## config.mk

```make
export PLATFORM = ihp-sg13g2
export DESIGN_NAME = seq_detect_ctrl
export DESIGN_NICKNAME = d
export VERILOG_FILES = /design/src/rtl/seq_detect_ctrl.sv
export SDC_FILE = /design/constraint.sdc
export NUM_CORES = 1
export LEC_CHECK = 0
export BUFFER_PORTS_ARGS = -buffer_cell sg13g2_buf_2
export CAP_MARGIN = 15
export CELL_PAD_IN_SITES_DETAIL_PLACEMENT = 0
export CELL_PAD_IN_SITES_GLOBAL_PLACEMENT = 2
export CORE_MARGIN = 35
export CORE_UTILIZATION = 40
export DETAILED_ROUTE_END_ITERATION = 10
export GPL_TIMING_DRIVEN = 0
export PLACE_DENSITY = 0.89
export SLEW_MARGIN = 20
export SYNTH_ARGS = -nofsm -noshare
export SYNTH_HDL_FRONTEND = slang
export SYNTH_SLANG_ARGS = --single-unit
```

## constraint.sdc

```tcl
create_clock -name clk -period 3.33 [get_ports clk]
set_input_delay 0.333 -clock clk [delete_from_list [all_inputs] [get_ports clk]]
set_output_delay 0.333 -clock clk [all_outputs]
set_load 0.02 [all_outputs]
```

## src/rtl/seq_detect_ctrl.sv

```systemverilog
// Programmable serial pattern detector with start/abort session control and a target match count.
// Define SEQ_OVERLAP_EN to keep history after a match (overlapping detection); default is non-overlapping.
module seq_detect_ctrl #(
   parameter int MAXLEN = 8,
   parameter int CNTW   = 8
) (
   input  logic                         clk,
   input  logic                         rst,
   input  logic [MAXLEN-1:0]            cfg_pattern,
   input  logic [$clog2(MAXLEN+1)-1:0]  cfg_len,
   input  logic [CNTW-1:0]              cfg_target,
   input  logic                         start,
   input  logic                         abort,
   input  logic                         bit_valid,
   input  logic                         bit_in,
   output logic                         bit_ready,
   output logic                         match,
   output logic [CNTW-1:0]              match_count,
   output logic                         busy,
   output logic                         done,
   output logic                         err
);

   localparam int LW = $clog2(MAXLEN+1);

   typedef enum logic [1:0] {
      S_IDLE = 2'd0,
      S_LOAD = 2'd1,
      S_RUN  = 2'd2,
      S_DONE = 2'd3
   } state_t;

   state_t              state_q, state_d;
   logic                err_q, err_d;
   logic                match_q, match_d;
   logic [CNTW-1:0]     cnt_q, cnt_d;
   logic [MAXLEN-1:0]   pat_q, pat_d;
   logic [LW-1:0]       len_q, len_d;
   logic [CNTW-1:0]     tgt_q, tgt_d;
   logic [MAXLEN-1:0]   hist_q, hist_d;
   logic [LW-1:0]       fill_q, fill_d;

   logic [MAXLEN-1:0]   len_mask;
   logic [MAXLEN-1:0]   hist_shift;
   logic [LW:0]         fill_inc;
   logic [LW-1:0]       fill_sat;
   logic [CNTW-1:0]     cnt_inc;
   logic                hit;
   logic                cfg_ok;

   // Only the low len bits of history and pattern take part in the compare.
   for (genvar gi = 0; gi < MAXLEN; gi++) begin : g_mask
      assign len_mask[gi] = ({1'b0, len_q} > (LW+1)'(gi));
   end

   assign hist_shift = {hist_q[MAXLEN-2:0], bit_in};
   assign fill_inc   = {1'b0, fill_q} + (LW+1)'(1);
   assign fill_sat   = (fill_inc > {1'b0, len_q}) ? len_q : fill_inc[LW-1:0];
   assign cnt_inc    = cnt_q + CNTW'(1);
   assign hit        = (fill_inc >= {1'b0, len_q}) &&
                       ((hist_shift & len_mask) == (pat_q & len_mask));
   assign cfg_ok     = (cfg_len != '0) && ({1'b0, cfg_len} <= (LW+1)'(MAXLEN)) &&
                       (cfg_target != '0);

   always_comb begin
      state_d = state_q;
      err_d   = err_q;
      match_d = 1'b0;
      cnt_d   = cnt_q;
      pat_d   = pat_q;
      len_d   = len_q;
      tgt_d   = tgt_q;
      hist_d  = hist_q;
      fill_d  = fill_q;
      case (state_q)
         S_IDLE: begin
            if (start) begin
               if (cfg_ok) begin
                  state_d = S_LOAD;
                  err_d   = 1'b0;
               end else begin
                  err_d   = 1'b1;
               end
            end
         end
         S_LOAD: begin
            if (abort) begin
               state_d = S_IDLE;
            end else begin
               pat_d   = cfg_pattern;
               len_d   = cfg_len;
               tgt_d   = cfg_target;
               hist_d  = '0;
               fill_d  = '0;
               cnt_d   = '0;
               state_d = S_RUN;
            end
         end
         S_RUN: begin
            // An abort swallows any bit handshaken in the same cycle.
            if (abort) begin
               state_d = S_IDLE;
            end else if (bit_valid) begin
               hist_d = hist_shift;
               fill_d = fill_sat;
               if (hit) begin
                  cnt_d   = cnt_inc;
                  match_d = 1'b1;
`ifndef SEQ_OVERLAP_EN
                  hist_d  = '0;
                  fill_d  = '0;
`endif
                  if (cnt_inc == tgt_q) state_d = S_DONE;
               end
            end
         end
         S_DONE:  state_d = S_IDLE;
         default: state_d = S_IDLE;
      endcase
   end

   always_ff @(posedge clk) begin
      if (rst) begin
         state_q <= S_IDLE;
         err_q   <= 1'b0;
         match_q <= 1'b0;
         cnt_q   <= '0;
         pat_q   <= '0;
         len_q   <= '0;
         tgt_q   <= '0;
         hist_q  <= '0;
         fill_q  <= '0;
      end else begin
         state_q <= state_d;
         err_q   <= err_d;
         match_q <= match_d;
         cnt_q   <= cnt_d;
         pat_q   <= pat_d;
         len_q   <= len_d;
         tgt_q   <= tgt_d;
         hist_q  <= hist_d;
         fill_q  <= fill_d;
      end
   end

   assign bit_ready   = (state_q == S_RUN);
   assign busy        = (state_q != S_IDLE);
   assign done        = (state_q == S_DONE);
   assign match       = match_q;
   assign match_count = cnt_q;
   assign err         = err_q;

endmodule

```

## Word-level counts from Yosys, hierarchy flattened

Index checks and enable logic that the tools add are counted.

- Flip-flop bits (word level): 43
- Logic and storage cells: 80
- Output and inout port bits: 13
- Bits of input ports: 26

- Muxes and demuxes: 25
- Equality and inequality tests: 14
- Add/sub/neg operators: 2
- Reduce and logical (&&, ||, !) cells: 14
- Bitwise gates (word level): 5
- Order comparisons: 11

Operators with widths:

| cell | number |
|---|---|
| $mux W8 | 4 |
| $mux W7 | 3 |
| $mux W4 | 5 |
| $and A8 B8 Y8 | 2 |
| $eq A8 B8 Y1 | 2 |
| $gt A4 B3 Y1 const B | 4 |
| $pmux W8 S2 | 1 |
| $mux W2 | 7 |
| $pmux W7 S2 | 1 |
| $ne A2 B2 Y1 const B | 5 |
| $reduce_and A5 Y1 | 2 |
| $add A8 B1 Y8 const B | 1 |
| $gt A4 B1 Y1 const B | 2 |
| $gt A4 B2 Y1 const B | 2 |
| $pmux W2 S4 | 1 |
| $pmux W4 S2 | 1 |
| $reduce_bool A8 Y1 | 1 |
| $ne A3 B2 Y1 const B | 2 |
| $add A4 B1 Y5 const B | 1 |
| $ge A5 B4 Y1 | 1 |
| $gt A5 B4 Y1 | 1 |
| $eq A2 B2 Y1 const B | 2 |
| $le A4 B4 Y1 const B | 1 |
| $reduce_and A2 Y1 | 2 |
| 11 further kinds | 17 |

## Depth between registers and ports, before layout

Gate-level depths: netlist of the first run.

- Depth in word-level cells: 8
- Mapped depth: 9
- Mapped depth without buffers: 7

## Least setup slack after synthesis of the first run

Ideal clock, no wire load.

- Path type: register to register
- Start point: register state_q[1]
- End point: register fill_q[2]
- Path slack: 1899 ps
- Library setup time: 127 ps
- Data arrival time: 1303 ps
- Buffers on the path: 2
- Required time: 3203 ps
- Stages on the path, launching flop included: 9
- Period minus slack after synthesis: 1431 ps
- Cells stage by stage: dfrbpq_1 nor2b_1 nor2b_1 buf_1 nand2_1 a21o_1 buf_8 a21o_1 o21ai_1

- Word-level cells in the longest chain between the ends: 3
- Elaborated cells on any way between the ends: 8
- Those cells by class: 5 x eq/ne; 1 x mux; 2 x reduce/logical

RTL lines:

| element | RTL line | RTL |
|---|---|---|
| from (decl) | 33 | `state_t state_q, state_d;` |
| from (signal assigned) | 134 | `state_q <= state_d;` |
| $eq A2 B2 Y1 (*) | n/a |  |
| via bit_ready | 16 | `output logic bit_ready,` |
| $ne A2 B2 Y1 (no source line) or $reduce_bool A2 Y1 (tied branches) | n/a |  |
| $reduce_and A4 Y1 (no source line) | n/a |  |
| to (signal assigned) | 142 | `fill_q <= fill_d;` |
| to (decl) | 41 | `logic [LW-1:0] fill_q, fill_d;` |

Mark *: on every way through the listed nets, which the timed path passes. The rest lies on a longest branch.
A chain may end at the register's enable or synchronous reset.

## Worst setup path in the final report of the first run

- Start point: register state_q[1]
- End point: register fill_q[2]

- Word-level cells in the longest chain between the ends: 3
- Elaborated cells on any way between the ends: 8
- Those cells by class: 5 x eq/ne; 1 x mux; 2 x reduce/logical

RTL lines:

| element | RTL line | RTL |
|---|---|---|
| $eq A2 B2 Y1 or $eq A2 B1 Y1 (tied branches) | 75 | `case (state_q)` |
| $ne A2 B2 Y1 (no source line) or $reduce_bool A2 Y1 (tied branches) | n/a |  |
| $reduce_and A4 Y1 (no source line) | n/a |  |

Several ways; a longest one is shown, not always the timed one.

==> results of run 1 <==
[cell families after synthesis]
group                     after synthesis
xor gates and xnor gates               20
buffers and inverters                  32
AOI/OAI and AO/OA                      76
other                                   1
DFF                                    43
muxes                                   4
and+or+nand+nor                       137
[power by group]
| group | internal [mW] | total, mW | switching [mW] |
|---|---|---|---|
| Sequential | 0.709 | 0.713 | 0.00447 |
| Clock | 0.104 | 0.228 | 0.124 |
| Combinational | 0.0291 | 0.0728 | 0.0436 |
[cell usage in the layout (no fill, tap or decap), drive strengths merged, types with 3 or more instances in the layout]
cell	n
o21ai	25
or2	3
a21o	9
nand4	8
nor2b	8
nand2	61
inv	23
nor4	6
xor2	9
xnor2	11
nor3	10
nand3	12
tiehi	43
buf	73
a22oi	3
a21oi	37
and2	6
nand2b	6
mux2	4
dfrbpq	43
nor2	10
[layout make-up]
cell class                      instances  area (um2)  area share, %
Sequential cell                        43        2110           38.2
Clock buffer                            9         131           2.37
Timing Repair Buffer                   50         430           7.80
Inverter                               18        98.0           1.78
Clock inverter                          5        27.2          0.494
Tie cell                               43         312           5.66
Buffer                                 14         125           2.27
Multi-Input combinational cell        237        2280           41.4
[sequential cells by signal, summed over array words and instances, names as in the netlist]
| name | count |
|---|---|
| state_q | 2 |
| match_count | 8 |
| pat_q | 8 |
| len_q | 4 |
| tgt_q | 8 |
| fill_q | 4 |
| err | 1 |
| hist_q | 7 |
| match | 1 |
[worst paths after layout]
kind	from	cells after the start	to	slack (ps)
worst max-delay path	state_q[1]$_SDFFE_PP0P_	10	fill_q[2]$_SDFFE_PP0P_	1430
worst min-delay path	abort	2	state_q[1]$_SDFFE_PP0P_	250
worst max register to register	state_q[1]$_SDFFE_PP0P_	10	fill_q[2]$_SDFFE_PP0P_	1430
worst min register to register	hist_q[6]$_SDFFE_PP0P_	2	hist_q[6]$_SDFFE_PP0P_	310
[metrics by stage]
step | instance area [um2] | total power [mW]
2_1_floorplan | 4930 | 0.766
3_3_place_gp | 5260 | 0.791
3_5_place_dp | 5360 | 0.795
4_1_cts | 5510 | 1.02
5_1_grt | 5510 | 1.05
6_report | 5510 | 1.01
[per-layer routing]
metal / routed length (um) / share of wire (%) / up-vias
Metal1: - / - / 1272
Metal2: 4910 / 51 / 1003
Metal3: 4670 / 48 / 24
Metal4: 71 / 0.74 / 0
Metal5: 0 / 0 / -
==> flow_summary.toml, run 1 <==
[run_status]
status = "completed"

[worst_setup_path]
crit_path_cell_trace = "nor2b_1 -> nor2b_1 -> buf_1 -> buf_1 -> nand2_1 -> a21o_1 -> buf_8 -> buf_1 -> a21o_1 -> o21ai_1"
crit_buf_inv = 4
crit_family = "simple AND/OR/NAND/NOR gates"
cp_slowest_stage_delay_ps = 270
crit_top_cell = "buf_1"
worstPathArrival_ps = 2020
cp_max_fo = 8
required_ps = 3450
cp-end-kind = "flop"
start_kind = "flop"
critPathSlowestCell = "nand2_1"
crit_type = "flop to flop"

[timing]
rsz0062_at_grt = "false"
setup_tns_ps = 0
hold_viol = 0
fin_crit_sh_pct = 57.1
slew_violations = 0
worst_pin_slew_ps = 445
clock-skew-final_ps = 10.0
period_needed_ps = 1900
worst_slack_ps = 1430
finalHoldWorstSlack_ps = 248
setup_viol = 0
drv_fanout = 0
relSlewSlack_pct = 82.2
fmax_mhz = 526

[clocking]
clockBufferDepth = 2
clk_latency_ps = 240
cts_tree = "done"
numClockSinks = 43
cts_resized = 0
cts_buffers = 9
cts_root_buf = "buf_4"
clk_pin_slew_ps = 50
htreeDepth = 3
cts-hold-fix-buffers = 0
postCtsSetupRepairBufs = 0

[final_layout]
antenna_cells = 0
fin_cells = 419
fin_util_pct = 50.5
final_nets = 442
n_fill_cell = 672
syn2layout_area_growth_pct = 19.3
drive_gt1_share_pct = 12.6

[power_and_ir_drop]
p_leak_nw = 353
p_per_area_mw_per_mm2 = 184
ir_drop_mv = 1.97

[global_route]
use_metal2_pct = 9.69
grt_pass1_wl_um = 14900
grt_antenna_before_repair = 0
grt_pass1_vias = 2426
grt_use_metal3_pct = 7.36
grt-ovfl-total = 0
globalRoutemetal4Util_pct = 0
grtUsageTotal_pct = 4.21
top_usage_layer = "Metal2"
grt_start_max_net_pins = 9

[die]
die_h_um = 177
num_rows = 27
dieArea_mm2 = 0.0315
tapCellCount = 0
die_x_um = 177
initial_core_util_pct = 42.3
boundaryPins = 39
core_mm2 = 0.0109

[placement]
dpl_worst_slack_ps = 1440
gp_congestion = 0.506
dp_hpwl_um = 7790
port_buffers = 37
dp_cells = 405

[routing]
drt_iter0_markers = 85
drc = 0
ant_nets = 0
first_pass_iters = 4
via_per_inst = 5.49
wl_per_cell_um = 23.0
vias = 2299
finalWirelength_um = 9650

[logic_synthesis]
synth_area_mm2 = 0.00462
synth_comb_area_leader = "simple AND/OR/NAND/NOR gates"
synth_compound_area_share_pct = 16.0
synth_xor_area_share_pct = 6.28
ys_warn_count = 1
syn_inst = 313
ys_types = 30
synth_flop_cell = "dfrbpq_1"
yosysMostFrequentCell = "nand2_1"
synth_area_leaders = "dfrbpq_1 46%, nand2_1 9.4%, a21oi_1 7.3%"
synth_common_cells = "60 x nand2_1, 43 x dfrbpq_1, 37 x a21oi_1, 25 x o21ai_1, 18 x inv_1"
avgSynthCellArea_um2 = 14.8
synth.area.mux_share_pct = 1.57
yosys.area_share.simple_pct = 25.6
synth_seq_cells = 43
ys_seq_area_share_pct = 45.6
yosysTopAreaCellShare_pct = 45.6
synth_area_leader_cell = "dfrbpq_1"

[flow_run]
maxCapViolCount = 0

[min_path]
hold_path.class = "primary input to flop"
Power figures use the tool's default switching activity.
==> run 2: changes to the inputs <==
- CORE_UTILIZATION: 40 -> 37
- PLACE_DENSITY: 0.89 -> 0.83
- clock period: 3.33 -> 1.9 ns (I/O delays scaled with it)
==> flow_summary.toml, run 2 (same netlist as run 1, synthesis figures left out) <==
[routing]
first_pass_iters = 4
finalWirelength_um = 9830
drt_iter0_markers = 77
metal3_length_um = 4790
wl_per_cell_um = 23.2
ant_nets = 0
drc = 0
via_per_inst = 5.43
routedLengthmetal2_um = 4990
vias = 2297
dr_wl_metal4_um = 59

[clocking]
clk_latency_ps = 240
cts-hold-fix-buffers = 0
clockBufferDepth = 2
cts_root_buf = "buf_4"
numClockSinks = 43
htreeDepth = 3
cts_tree = "done"
cts_buffers = 9
clk_pin_slew_ps = 50

[final_layout]
final_nets = 446
final_cell_mix = "59 x nand2_1, 43 x dfrbpq_1, 43 x tiehi"
design_area_mm2 = 0.00555
final_common_cell = "nand2_1"
fin_cells = 423
n_fill_cell = 756
antenna_cells = 0
seqCellArea_mm2 = 0.00211
syn2layout_area_growth_pct = 20.1
multi_input_area_mm2 = 0.00229
fin_util_pct = 47.1
drive_gt1_share_pct = 13.0

[global_route]
grt_pass1_wl_um = 15400
grt-ovfl-total = 0
grt_start_max_net_pins = 9
grtUsageTotal_pct = 4.07
grt_antenna_before_repair = 0
grt_pass1_vias = 2442

[die]
die_x_um = 182
die_h_um = 182
initial_core_util_pct = 39.2
dieArea_mm2 = 0.0330
tapCellCount = 0
core_mm2 = 0.0118
boundaryPins = 39
num_rows = 28

[worst_setup_path]
cp-endpoint = "fill_q[2]$_SDFFE_PP0P_"
crit_path_cell_trace = "buf_2 -> buf_1 -> xor2_1 -> nor2_1 -> a221oi_1 -> o21ai_1 -> a21o_1 -> buf_8 -> buf_1 -> a21o_1 -> o21ai_1"
required_ps = 2010
cp_max_fo = 8
worstRegToRegCells = 11
cp-end-kind = "flop"
crit_family = "compound AO/OA/AOI/OAI gates"
start_kind = "flop"
cp_slowest_stage_delay_ps = 210
r2r_slack_ps = 140
crit_start = "len_q[2]$_SDFFE_PP0P_"
reg2reg_from = "len_q[2]$_SDFFE_PP0P_"
path_depth = 11
critPathSlowestCell = "dfrbpq_1"
crit_buf_inv = 4
timing.rr.end = "fill_q[2]$_SDFFE_PP0P_"
worstPathArrival_ps = 1870
crit_type = "flop to flop"

[placement]
gp_congestion = 0.505
dp_hpwl_um = 7810
port_buffers = 37
dp_cells = 405
dpl_worst_slack_ps = -17.8
post_dp_cell_area_mm2 = 0.00536

[timing]
hold_viol = 0
period_needed_ps = 1760
worst_slack_ps = 144
fin_crit_sh_pct = 92.4
relSlewSlack_pct = 90.6
slew_violations = 0
clock-skew-final_ps = 6.53
worst_pin_slew_ps = 237
setup_tns_ps = 0
drv_fanout = 0
rsz0062_at_grt = "false"
finalHoldWorstSlack_ps = 105
fmax_mhz = 570
setup_viol = 0

[power_and_ir_drop]
p_per_area_mw_per_mm2 = 321
p_leak_nw = 403
ir_drop_mv = 3.95
finalPower_mw = 1.78

[flow_run]
maxCapViolCount = 0

[min_path]
worstHoldStart = "abort"
hold_path.class = "primary input to flop"

[run_status]
status = "completed"
run 2: cell count changes in the layout (fill, tap and decap cells not counted):
| cell | change |
|---|---|
| nand2_2 | +1 |
| buf_1 | +4 |
| nor2b_2 | +1 |
| nor2b_1 | -1 |
| nand2_1 | -1 |
run 2: how the worst min path moves through the flow:
stage / to / slack (ps) / cells past startpoint
6_report: state_q[1]$_SDFFE_PP0P_ / 100 / 2
3_3_place_gp: hist_q[6]$_SDFFE_PP0P_ / 280 / 2
3_5_place_dp: hist_q[6]$_SDFFE_PP0P_ / 290 / 2
4_1_cts: state_q[1]$_SDFFE_PP0P_ / 90 / 2
2_1_floorplan: state_q[1]$_SDFFE_PP0P_ / 250 / 1
5_1_grt: state_q[1]$_SDFFE_PP0P_ / 80 / 2
run 2: repair_timing:
item	CTS	global route
pin swaps	0	1
setup buffers	2	2
setup endpoints to repair	1	8
gates resized for setup	0	2
run 2: worst reg2reg max path, stage delays in order (launching register included):
cell and delay, ps:
dfrbpq_1 210, buf_2 110, buf_1 190, xor2_1 200, nor2_1 80, a221oi_1 160, o21ai_1 110, a21o_1 150
buf_8 90, buf_1 160, a21o_1 150, o21ai_1 40
run 2: routing by layer:
layer | track usage (%) | vias to the layer above | share of wire, %
Metal2 | 9.23 | 1011 | 51
Metal4 | 0 | 0 | 0.60
Metal3 | 7.21 | 14 | 49
Metal5 | 0 | - | 0
Metal1 | - | 1272 | -
run 2: area by class of cell:
class	count	area share (%)
multi-input combinational	237	41.3
timing repair buffer	54	8.27
clock inverter	5	0.490
sequential	43	38.0
buffer	14	2.26
inverter	18	1.77
clock buffer	9	2.35
tie	43	5.62
run 2: where the power goes:
part / switching [mW] / internal (mW)
Sequential: 0.00776 / 1.24
Combinational: 0.0777 / 0.0525
Clock: 0.220 / 0.182
==> run 3: changes to the inputs <==
- ABC_AREA: unset -> 1
- CORE_UTILIZATION: 37 -> 36
==> flow_summary.toml, run 3 <==
[run_status]
status = "completed"

[logic_synthesis]
ys_warn_count = 1
synth_area_mm2 = 0.00476
synth_common_cells = "92 x nand2_1, 45 x inv_1, 43 x dfrbpq_1, 38 x a21oi_1, 25 x o21ai_1"
ys_types = 25
synth_seq_cells = 43
yosysTopAreaCellShare_pct = 44.2
synth_flop_cell = "dfrbpq_1"
syn_inst = 358
synth_area_leaders = "dfrbpq_1 44%, nand2_1 14%, a21oi_1 7.2%"
avgSynthCellArea_um2 = 13.3
synth_area_leader_cell = "dfrbpq_1"
ys_seq_area_share_pct = 44.2
yosysMostFrequentCell = "nand2_1"

[routing]
drc = 0
metal3_length_um = 4100
vias = 2388
finalWirelength_um = 10400
first_pass_iters = 4
ant_nets = 0
via_per_inst = 5.11
routedLengthmetal2_um = 6000
drt_iter0_markers = 75
dr_wl_metal4_um = 270
highest_layer = "Metal4"
wl_per_cell_um = 22.2

[final_layout]
fin_util_pct = 45.2
final_nets = 490
syn2layout_area_growth_pct = 19.5
final_cell_mix = "92 x nand2_1, 50 x inv_1, 43 x dfrbpq_1, 43 x tiehi, 42 x buf_2"
design_area_mm2 = 0.00569
drive_gt1_share_pct = 16.3
n_fill_cell = 827
seqCellArea_mm2 = 0.00211
multi_input_area_mm2 = 0.00227
antenna_cells = 0
final_common_cell = "nand2_1"

[die]
boundaryPins = 39
initial_core_util_pct = 37.9
die_x_um = 185
tapCellCount = 0
num_rows = 29
dieArea_mm2 = 0.0342
die_h_um = 185
core_mm2 = 0.0126

[power_and_ir_drop]
p_leak_nw = 442
combPwrFrac_pct = 13.7
ir_drop_mv = 7.18
pwr-share-seq_pct = 66.0
switching_share_pct = 21.0
intPower_mw = 1.57
switchingPower_mw = 0.417
p_per_area_mw_per_mm2 = 349
pwr-share-clk_pct = 20.3
finalPower_mw = 1.98

[global_route]
grt-ovfl-total = 0
grt_start_max_net_pins = 9
grt_pass1_vias = 2462
grt_antenna_before_repair = 0
grtUsageTotal_pct = 4.24
grt_pass1_wl_um = 16300

[placement]
port_buffers = 38
post_dp_cell_area_mm2 = 0.00551
dpl_worst_slack_ps = 38.9
dp_hpwl_um = 8630
gp_congestion = 0.496

[timing]
worst_slack_ps = 207
setup_tns_ps = 0
fmax_mhz = 591
clock-skew-final_ps = 4.59
period_needed_ps = 1690
worst_pin_slew_ps = 232
drv_fanout = 0
hold_viol = 0
slew_violations = 0
fin_crit_sh_pct = 89.1
setup_viol = 0
relSlewSlack_pct = 90.8
rsz0062_at_grt = "false"

[clocking]
htreeDepth = 3
numClockSinks = 43
clockBufferDepth = 2
cts_root_buf = "buf_4"
cts_buffers = 9
clk_latency_ps = 230
cts-hold-fix-buffers = 0
clk_pin_slew_ps = 50
cts_tree = "done"

[flow_run]
maxCapViolCount = 0

[min_path]
hold_path.class = "primary input to flop"

[worst_setup_path]
start_kind = "flop"
required_ps = 2010
cp-end-kind = "flop"
crit_type = "flop to flop"
worstPathArrival_ps = 1800
cp_max_fo = 8
[run 3: power groups by stage]
stage          Combinational, mW  Sequential (mW)  Clock (mW)
4_1_cts                    0.274             1.31       0.421
2_1_floorplan              0.171             1.33           0
3_3_place_gp               0.265             1.33           0
3_5_place_dp               0.273             1.33           0
5_1_grt                    0.311             1.31       0.451
6_report                   0.271             1.31       0.403
[run 3: area by class of cell]
cell class	instances	area share, %
clock inverter	5	0.478
buffer	13	2.30
sequential	43	37.0
clock buffer	9	2.30
tie	43	5.48
timing repair buffer	53	8.16
inverter	45	4.30
multi-input combinational	256	40.0
[run 3: worst paths after layout]
path | startpoint | to | slack, ps | depth (start not counted)
max | fill_q[0]$_SDFFE_PP0P_ | match_count[6]$_SDFFE_PP0P_ | 210 | 16
min | bit_in | hist_q[0]$_SDFFE_PP0P_ | 150 | 3
max reg2reg | fill_q[0]$_SDFFE_PP0P_ | match_count[6]$_SDFFE_PP0P_ | 210 | 16
min reg2reg | pat_q[3]$_SDFFE_PP0P_ | pat_q[3]$_SDFFE_PP0P_ | 300 | 2
[run 3: logic make-up (layout without fill, tap and decap cells)]
group                     after synthesis  in the layout  synth area share (%)
and+or+nand+nor                       173            173                  29.7
AOI/OAI and AO/OA                      65             65                  12.6
buffers and inverters                  58            125                  7.89
DFF                                    43             43                  44.2
xor gates and xnor gates               18             18                  5.49
other                                   1             43                 0.152
[run 3: repair_timing]
action	4_1_cts	5_1_grt
endpoints found under the setup margin	0	15
gates resized for setup	0	4
setup buffers	0	1
[run 3: per-layer routing]
metal   vias to the layer above  track usage (%)
Metal2                     1029             11.1
Metal1                     1335                -
Metal3                       24             6.33
Metal5                        -                0
Metal4                        0                0
[run 3: critical path: stages, from the launching register on]
cell      delay [ps]
dfrbpq_1         200
buf_8             80
buf_2            120
nand3_1          150
buf_1            100
nand3_1           60
nand2_2           60
nor2_2            70
nand2_2           60
nand3_1           60
nand2_2          100
nand2_2           50
buf_2            140
nand2_2          150
nand2_1           70
nand2_1           50
nor2_1            60
[run 3: metrics by stage]
step	instances	hold slack (ps)
after global placement	438	286
after CTS	466	137
after floorplan	400	273
after detailed placement	452	292
final	467	146
after global routing	467	141
